<file path="src/rtl/serial_rx_module.sv">
// 8N1 UART receiver: deserialises rxd into bytes, flags bad stop bits and
// decodes ASCII '1'..'5' into the 3-bit scale setting.
module serial_rx_module #(
  parameter int CLK_HZ = 50_000_000,
  parameter int BAUD   = 9600
) (
  input  logic       clk,
  input  logic       reset_n,
  input  logic       rxd,
  output logic [7:0] data,
  output logic       valid,
  output logic       frame_err,
  output logic [2:0] scale,
  output logic       scale_upd,
  output logic [2:0] state_dbg
);

  localparam int DIV  = CLK_HZ / BAUD;
  localparam int HALF = DIV / 2;
  localparam int CW   = $clog2(DIV);

  localparam logic [CW-1:0] DIV_LAST  = CW'(DIV - 1);
  localparam logic [CW-1:0] HALF_LAST = CW'(HALF - 1);

  typedef enum logic [2:0] {
    S_IDLE  = 3'd0,
    S_START = 3'd1,
    S_DATA  = 3'd2,
    S_STOP  = 3'd3,
    S_BREAK = 3'd4
  } state_t;

  state_t        state, state_n;
  logic [CW-1:0] cnt, cnt_n;
  logic [2:0]    bidx, bidx_n;
  logic [7:0]    shreg, shreg_n;
  logic [7:0]    data_n;
  logic          valid_n;
  logic          frame_err_n;
  logic          rx_meta, rx_s;
  logic          scale_hit;

  // Output strobes: valid, frame_err and scale_upd are single-cycle pulses with
  // no back-pressure; data and scale are held until the next pulse rewrites them.

  always_ff @(posedge clk) begin
    if (reset_n) begin
      rx_meta <= 1'b1;
      rx_s    <= 1'b1;
    end else begin
      rx_meta <= rxd;
      rx_s    <= rx_meta;
    end
  end

  always_ff @(posedge clk) begin
    if (reset_n) begin
      state     <= S_IDLE;
      cnt       <= '0;
      bidx      <= '0;
      shreg     <= '0;
      data      <= '0;
      valid     <= 1'b0;
      frame_err <= 1'b0;
    end else begin
      state     <= state_n;
      cnt       <= cnt_n;
      bidx      <= bidx_n;
      shreg     <= shreg_n;
      data      <= data_n;
      valid     <= valid_n;
      frame_err <= frame_err_n;
    end
  end

  always_comb begin
    state_n     = state;
    cnt_n       = cnt;
    bidx_n      = bidx;
    shreg_n     = shreg;
    data_n      = data;
    valid_n     = 1'b0;
    frame_err_n = 1'b0;
    case (state)
      S_IDLE: begin
        cnt_n = '0;
        if (!rx_s) state_n = S_START;
      end
      S_START: begin
        // Half-bit wait puts every later sample near bit centre.
        if (cnt == HALF_LAST) begin
          cnt_n = '0;
          if (!rx_s) begin
            state_n = S_DATA;
            bidx_n  = '0;
          end else begin
            state_n = S_IDLE;
          end
        end else begin
          cnt_n = cnt + CW'(1);
        end
      end
      S_DATA: begin
        if (cnt == DIV_LAST) begin
          cnt_n   = '0;
          shreg_n = {rx_s, shreg[7:1]};
          if (bidx == 3'd7) state_n = S_STOP;
          else              bidx_n  = bidx + 3'd1;
        end else begin
          cnt_n = cnt + CW'(1);
        end
      end
      S_STOP: begin
        if (cnt == DIV_LAST) begin
          cnt_n = '0;
          if (rx_s) begin
            data_n  = shreg;
            valid_n = 1'b1;
            state_n = S_IDLE;
          end else begin
            frame_err_n = 1'b1;
            state_n     = S_BREAK;
          end
        end else begin
          cnt_n = cnt + CW'(1);
        end
      end
      S_BREAK: begin
        // A held-low line reports once, then waits for the line to recover.
        cnt_n = '0;
        if (rx_s) state_n = S_IDLE;
      end
      default: begin
        state_n = S_IDLE;
        cnt_n   = '0;
      end
    endcase
  end

  always_comb begin
    scale_hit = valid && (data >= 8'h31) && (data <= 8'h35);
  end

  always_ff @(posedge clk) begin
    if (reset_n) begin
      scale     <= 3'd1;
      scale_upd <= 1'b0;
    end else begin
      scale_upd <= scale_hit;
      if (scale_hit) scale <= data[2:0];
    end
  end

  assign state_dbg = state;

endmodule

</file>
<file path="config.mk">
export PLATFORM = asap7
export DESIGN_NAME = serial_rx_module
export DESIGN_NICKNAME = d
export VERILOG_FILES = /design/src/rtl/serial_rx_module.sv
export SDC_FILE = /design/constraint.sdc
export NUM_CORES = 1
export LEC_CHECK = 0
export BUFFER_PORTS_ARGS = -buffer_cell BUFx2_ASAP7_75t_R
export CAP_MARGIN = 10
export CORE_ASPECT_RATIO = 1.1
export CORE_UTILIZATION = 25
export CORNER = TC
export DETAILED_ROUTE_END_ITERATION = 7
export MAX_ROUTING_LAYER = M5
export PLACE_DENSITY_LB_ADDON = 0.15
export SLEW_MARGIN = 30
export SYNTH_ARGS = -nofsm -noshare
export SYNTH_HDL_FRONTEND = slang
export SYNTH_SLANG_ARGS = --single-unit
</file>
<file path="constraint.sdc">
# times in ps, capacitances in fF
create_clock -name clk -period 330 [get_ports clk]
set_input_delay 33 -clock clk [delete_from_list [all_inputs] [get_ports clk]]
set_output_delay 33 -clock clk [all_outputs]
set_load 0.5 [all_outputs]
</file>
==> results of run 1 <==
[worst max-delay path, stage by stage, from the launching register on]
cell and delay [ps]:
DFFHQNx1 69, OR5x1 55, OR5x1 65, OR4x1 48, XOR2x2 37, AND2x4 18
[final timing paths]
kind / start / end / slack (ps) / cells after the start
max reg2reg: cnt[2]$_SDFF_PP0_ / cnt[12]$_SDFF_PP0_ / 25 / 5
max: cnt[2]$_SDFF_PP0_ / cnt[12]$_SDFF_PP0_ / 25 / 5
min: reset_n / bidx[0]$_SDFFE_PP0P_ / 10 / 3
min reg2reg: rx_meta$_SDFF_PP1_ / rx_s$_SDFF_PP1_ / 45 / 1
[synth_stat cells, types with 5 or more instances]
master / n
DFFHQNx1: 43
NOR2x1: 7
OR2x2: 5
AND3x1: 12
OR3x1: 12
OAI21x1: 5
NAND2x1: 25
BUFx2: 5
AND2x2: 12
OA211x2: 20
INVx1: 29
[power breakdown]
group	switching, mW	total (mW)	internal (mW)	leakage, nW
combinational	0.0340	0.0657	0.0317	20.0
clock	0.0556	0.0922	0.0365	0.964
sequential	0.00619	0.168	0.161	9.41
total	0.0959	0.326	0.230	30.4
[cell type report]
type | instances | area, um2 | area share, %
Inverter | 30 | 1.33 | 4.03
Timing Repair Buffer | 28 | 2.14 | 6.50
Tap cell | 82 | 2.39 | 7.26
Multi-Input combinational cell | 132 | 13.7 | 41.7
Sequential cell | 43 | 12.5 | 38.1
Clock buffer | 6 | 0.627 | 1.90
Clock inverter | 2 | 0.190 | 0.575
[kinds of logic (layout without fill, tap and decap cells)]
kind of cell,after synthesis,in the layout
buffers and inverters,40,66
AOI/OAI and AO/OA,38,38
and+or+nand+nor,89,89
DFF,43,43
xor gates and xnor gates,5,5
[routing by layer]
layer | track usage, % | vias up | part of all wire [%]
M1 | - | 779 | -
M2 | 8.56 | 968 | 44
M3 | 7.53 | 44 | 48
M4 | 1.54 | 17 | 4.8
M5 | 1.41 | 0 | 2.7
M6 | - | 0 | 0
M7 | - | - | 0
[metrics by stage]
stage	hold WS [ps]	std cells	util, %	total power, mW
5_1_grt	7.97	323	29.5	0.338
6_report	9.99	323	29.5	0.326
3_5_place_dp	46.0	313	28.6	0.240
4_1_cts	9.85	323	29.5	0.329
2_1_floorplan	43.1	215	-	0.231
3_3_place_gp	46.2	313	28.6	0.241
[sequential cells by signal, indices dropped and copies added, names as in the netlist]
name and cells:
data 8, scale_upd 1, valid 1, scale 3, cnt 13, frame_err 1
state_dbg 3, shreg 8, rx_s 1, bidx 3, rx_meta 1
[what timing repair did]
item                                   4_1_cts  5_1_grt
endpoints found under the hold margin        2        0
hold buffers                                 2        0
gates resized for setup                      0        0
==> flow_results.org, run 1 <==
** Outcome
- Status :: finished, final reports clean

** Placed design
- In this run the tool buffered the top-level ports with 19 buffer cells.
- Summing all placed instances gives a cell area of around 32 um2.
- Pre-CTS worst setup slack :: 30.1 ps
- Global placer's final weighted congestion :: between 0.5 and 0.6
- Summed over all nets, the half-perimeter wirelength after detailed placement is 353 um.

** Critical path
- The critical path in this run is classified as flop to flop.
- Data on the critical path is required at its endpoint by ~380 ps.
- Highest fanout seen on the critical path :: 5
- The worst setup path is launched from a flop.
- Sort of element at the end of the critical path :: flop
- For the worst setup path, the data arrival time is 352 ps.

** Yosys
- Netlist cell types :: 30
- Ys flop type :: DFFHQNx1
- Synthesized-area fraction occupied by adder cells :: 0%
- Synthesis inferred 43 register bits.
- After technology mapping, the gate count stands at ~220.
- The synthesized netlist devotes between 15 and 20% of its cell area to compound gates.
- Largest cells by area after synthesis :: DFFHQNx1, OA211x2, NAND2x1, INVx1, AND2x2
- Post-synthesis xor/xnor area fraction :: 2.82%
- Fraction of synthesized cell area taken by the top area cell type :: 44.1%
- Largest family of logic cells by synthesized area :: simple AND/OR/NAND/NOR gates
- Sequential elements use approximately 44% of the synthesized area.
- For this run, the number of Yosys warnings is 1.
- Mapped Area :: ~28 um2
- Syn Nets :: about 220
- Avg Inst Size Synth :: between 0.1 and 0.15 um2
- Cell type with the highest aggregate area in the netlist :: DFFHQNx1
- Share of flip-flops with an asynchronous set or reset after synthesis :: 0%
- Of the total synthesized cell area, the portion taken by AND, OR, NAND and NOR gates is 29.0%.

** Routing
- For this block, the via count after detailed routing is 1,808.
- M2 Routed Length :: about 210 um
- After detailed routing, the average wire length per cell comes to between 1 and 1.5 um.
- After the first detailed-routing iteration, the DRC count stood at a little over 60.
- Length of the first detailed-routing pass in iterations :: 4
- Total M3 wirelength after detailed routing :: 231 um
- Remaining antenna violation count after routing :: 0
- Post-Route WL :: between 400 and 500 um
- Vias per cell :: about 5.6
- In the routed design, unresolved DRC markers number 0.
- Wire length on M4 :: ~23 um

** Timing
- Measured against its own limit, the worst slew margin works out to 79.5%.
- Final setup violation count :: 0
- The max-slew violation count is 0.
- Min cycle time layout :: around 300 ps
- RSZ-0062 raised after global routing :: no
- Setup slack closes at roughly 25 ps.
- Worst Max-Slew Pin Slew :: between 60 and 70 ps
- Fmax :: roughly 3300 MHz
- Final hold viol count :: 0
- Final clock period utilization by the worst path :: 92.4%
- Final total negative setup slack :: 0 ps
- Clock skew on the completed layout was measured at approximately 4.3 ps.

** CTS
- Total CTS buffers :: 5
- CTS clk-pin slew, worst paths :: ~28 ps
- In this run the post-CTS setup repair buffer count came out at 0.
- TritonCTS built the clock tree.
- Clock tree synthesis selected as its root buffer the cell BUFx4.
- Number of sinks handled by clock tree synthesis :: between 40 and 50
- At the later pin of the worst-skew pair, clock insertion delay measures just under 60 ps.
- Bufs on Longest Clock Path :: 2
- H-tree levels :: 2

** Floorplanning
- The die is 13.2 um tall.
- Measured along the x axis, the die boundary spans roughly 12 um.
- Initial core utilization :: between 20% and 30%
- The die covers 161 um2.
- Row generation in the floorplan step produced ~40 rows.
- Area of the core :: 112 um2
- During I/O placement, the number of pins put on the boundary was 20.

** Power and ir drop
- Dividing total power by cell area gives a power density of between 9000 and 10,000 nW/um2.
- Standby leakage power :: 30.4 nW
- Maximum vdd drop :: between 3 and 4 mV

** Finish
- Ratio of cells with drive above 1 in the final layout :: between 30% and 40%
- The layout has about 530 filler cells.
- The library cell used most frequently in the layout, excluding fill and tap cells, is DFFHQNx1.
- The top cell types in the final layout, fill and taps aside, are DFFHQNx1, INVx1, NAND2x1.
- Final net count :: 243
- 0 antenna diodes ended up in the layout.
- Area growth from synthesis to final layout :: 15.8%
- Post-route cell area :: about 33 um2

** Global route
- The via count of the first global-routing pass was approximately 1,700.
- Overall Global Routing Usage :: approximately 5.1%
- For this run the aggregate overflow at the end of global routing stands at 0.
- Wire length of the first global-routing pass :: roughly 800 um
- Maximum number of pins on one net before global-route repair :: 24

** Flow run
- Max-cap violations in this run came to 0.

** Worst hold path
- Hold/Removal Path Class :: primary input to flop
No activity file was read; power rests on OpenSTA's default activity.
==> run 2, diff against run 1 <==
Clock period 330 ps to 249 ps, I/O delays scaled along.
==> run 2 against run 1 <==
The flow now finishes with violations (setup timing). Critical endpoint is now state_dbg[1]$_SDFFE_PP0P_. Final area is 13% higher. Global-route usage is 0.59 points higher. Non-clock buffer count grew 41. First-iteration DRC count grew 19%. Total power up 51%. Sequential power is 32% higher. Worst hold slack worse by 6.1 ps. Critical path type unchanged. Largest cell class unchanged. Highest routed layer unchanged.
==> flow_results.org, run 2 (synthesis results as in run 1) <==
** Timing
- Setup violations remaining at the end of the flow were counted as 30.
- Rel. slew slack :: approximately 84%
- Max-slew violation count :: 0
- Final hold viol count :: 0
- Min setup slack post-route :: -19.5 ps
- Adding up every negative setup slack in the final design gives -422 ps.
- Across the routed clock network, the largest skew measured is 3.94 ps.
- In the finished design, the share of the clock period the worst path needs comes to 108%.
- Tightest hold margin :: 3.88 ps
- Fmax :: between 3000 and 4000 MHz
- Min cycle time layout :: between 200 and 300 ps
- At the pin with the least slew margin, the transition time is about 51 ps.
- Setup repair after global routing could not meet its margin everywhere.

** Finish
- Area growth from synthesis to final layout :: 31.3%
- The number of antenna diodes in the final layout is 0.
- Ratio of cells with drive above 1 in the final layout :: between 40% and 50%
- Post-route cell area :: around 37 um2
- In the layout the commonest cells are DFFHQNx1, BUFx3, INVx1.
- The finished layout holds 365 standard cells, fillers aside.
- Register ranked first by flip-flop count :: cnt
- Number of flip-flops under the largest register name :: 13
- The library cell used most frequently in the layout, excluding fill and tap cells, is DFFHQNx1.
- In the final layout, the registers with the most flip-flops are cnt x13, data x8, shreg x8.
- The net count of the finished layout is 285.

** Critical path
- Of all nets on the critical path, the largest fanout is 4.
- The signal on the critical path passes through OR4x1 -> OR3x1 -> OA211x2 -> OR5x1 -> OA211x2.
- CP Data Required Time :: 304 ps
- Critical path start-end classification :: flop to flop
- Total buffers and inverters traversed by the critical path :: 0
- Worst EP arrival :: approximately 320 ps
- Library cell contributing the largest single delay on the critical path :: DFFHQNx1
- Grouping stages by cell kind, the critical path spends the most delay in simple AND/OR/NAND/NOR gates.
- On the worst path, the slowest cell contributes a delay of between 60 and 70 ps.
- Sort of element at the end of the critical path :: flop
- The worst setup path is launched from a flop.
- The most numerous cell type found on the critical path is OA211x2.

** Floorplanning
- The region available for standard cell placement spans 112 um2.
- DIE WIDTH :: around 12 um
- Die height :: around 13 um
- Die Footprint :: between 150 and 200 um2
- The floorplan has 41 rows.
- During I/O placement, the number of pins put on the boundary was 20.
- Initial core utilization :: 25.5%

** Placed design
- Placed Cells :: about 350
- Port-buffer cells :: 19
- Placement Cell Area :: between 30 and 40 um2
- Dpl hpwl :: roughly 390 um
- The congestion estimate from routability-driven global placement came to approximately 0.52.

** Routing
- Summed over all layers, the routed wires come to around 540 um.
- The count of nets left with antenna violations once routing finished came out at 0.
- The pre-antenna-repair detailed-routing pass consisted of 4 iterations.
- Via total after detailed routing :: about 2,000
- The routed design uses between 200 and 300 um of M3 wire.
- DRC errors left :: 0
- Wire length on M4 :: around 23 um
- The highest metal layer carrying signal wires in the routed design is M5.
- For this block, wires on M2 add up to 232 um.
- Vias per cell :: 5.45
- Routed WL per cell :: ~1.5 um
- Violation count after the first detailed-route iteration :: 74

** CTS
- Total CTS buffers :: 5
- H-tree levels :: 2
- Number of sinks handled by clock tree synthesis :: 43
- No sink is reached through more buffers than the 2 on the longest clock path.
- Clock-pin slew was measured on the worst setup and hold paths at about 26 ps.
- The clock reaches the later pin of the worst-skew pair after 58 ps.
- Clock root buffer :: BUFx4
- TritonCTS clock tree :: done

** Power and ir drop
- Clock share of power :: 26.9%
- For this design the total switching power over the nets is 136 uW.
- Of the total power, combinational logic draws ~28%.
- Internal power comes to between 300 and 400 uW.
- For this design the static power due to leakage is 39.8 nW.
- Net switching is ~28% of the power.
- Maximum vdd drop :: approximately 7.1 mV
- The share of total power dissipated in sequential elements is 45.0%.
- For this design the ratio of total power to cell area is 13,100 nW/um2.

** Worst hold path
- In this run the worst hold path is classified as primary input to flop.

** Global route
- Final global-route overflow total :: 0
- Entering global routing, the biggest net connects 24 pins.
- The via count of the first global-routing pass is between 1,500 and 2,000.
- Global routing used roughly 5.6% of the available tracks across all layers.
- Wire length of the first global-routing pass :: ~900 um

** Flow run
- Number of maximum-capacitance constraint violations :: 0

** Outcome
- The checks that failed: setup timing.
- Status :: finished with violations
-- run 2: cell count changes in the layout (fill, tap and decap cells not counted), sizes merged --
cell  change
BUF      +42
INV       -1
OA21      +1
-- run 2: repair_timing --
| item | CTS | global route |
|---|---|---|
| gates cloned | 2 | 0 |
| setup buffers | 7 | 2 |
| pin swaps | 17 | 20 |
| hold endpoints to repair | 3 | 0 |
| resized for setup | 3 | 0 |
| endpoints found under the setup margin | 32 | 34 |
| hold buffers | 2 | 0 |
-- run 2: power groups by stage --
| stage | clock network [mW] | logic [mW] | registers, mW |
|---|---|---|---|
| 2_1_floorplan | 0 | 0.0790 | 0.229 |
| 3_3_place_gp | 0 | 0.124 | 0.230 |
| 3_5_place_dp | 0 | 0.123 | 0.229 |
| 4_1_cts | 0.135 | 0.139 | 0.221 |
| 5_1_grt | 0.141 | 0.146 | 0.221 |
| 6_report | 0.132 | 0.138 | 0.221 |
-- run 2: metal layers --
layer  track usage, %  up-vias
M7                  -        -
M6                  -        0
M5               1.63        0
M4               1.64       17
M3               8.52       47
M2               9.44     1059
M1                  -      865
-- run 2: cell type report --
| cell class | count | area (um2) |
|---|---|---|
| inverter | 30 | 1.33 |
| timing repair buffer | 69 | 6.01 |
| tap | 82 | 2.39 |
| fill | 532 | 74.4 |
| multi-input combinational | 133 | 14.2 |
| clock buffer | 7 | 0.831 |
| sequential | 43 | 12.5 |
| clock inverter | 1 | 0.0729 |
-- run 2: tightest hold or removal path: stages --
cell,delay (ps)
BUFx2,15
BUFx2,17
OR2x2,21
-- run 2: worst paths after layout --
kind	from	to	slack, ps	depth (start not counted)
setup / recovery	cnt[2]$_SDFF_PP0_	state_dbg[1]$_SDFFE_PP0P_	-20	5
hold / removal	rxd	rx_meta$_SDFF_PP1_	4	3
setup reg to reg	cnt[2]$_SDFF_PP0_	state_dbg[1]$_SDFFE_PP0P_	-20	5
hold reg to reg	rx_meta$_SDFF_PP1_	rx_s$_SDFF_PP1_	44	1
-- run 2: metrics by stage --
stage          total power [mW]  setup slack, ps  utilization [%]
2_1_floorplan             0.308            -47.2                -
3_3_place_gp              0.353            -21.5             31.5
3_5_place_dp              0.352            -22.7             31.5
4_1_cts                   0.494            -21.6             33.3
5_1_grt                   0.508            -25.5             33.4
6_report                  0.491            -19.5             33.4
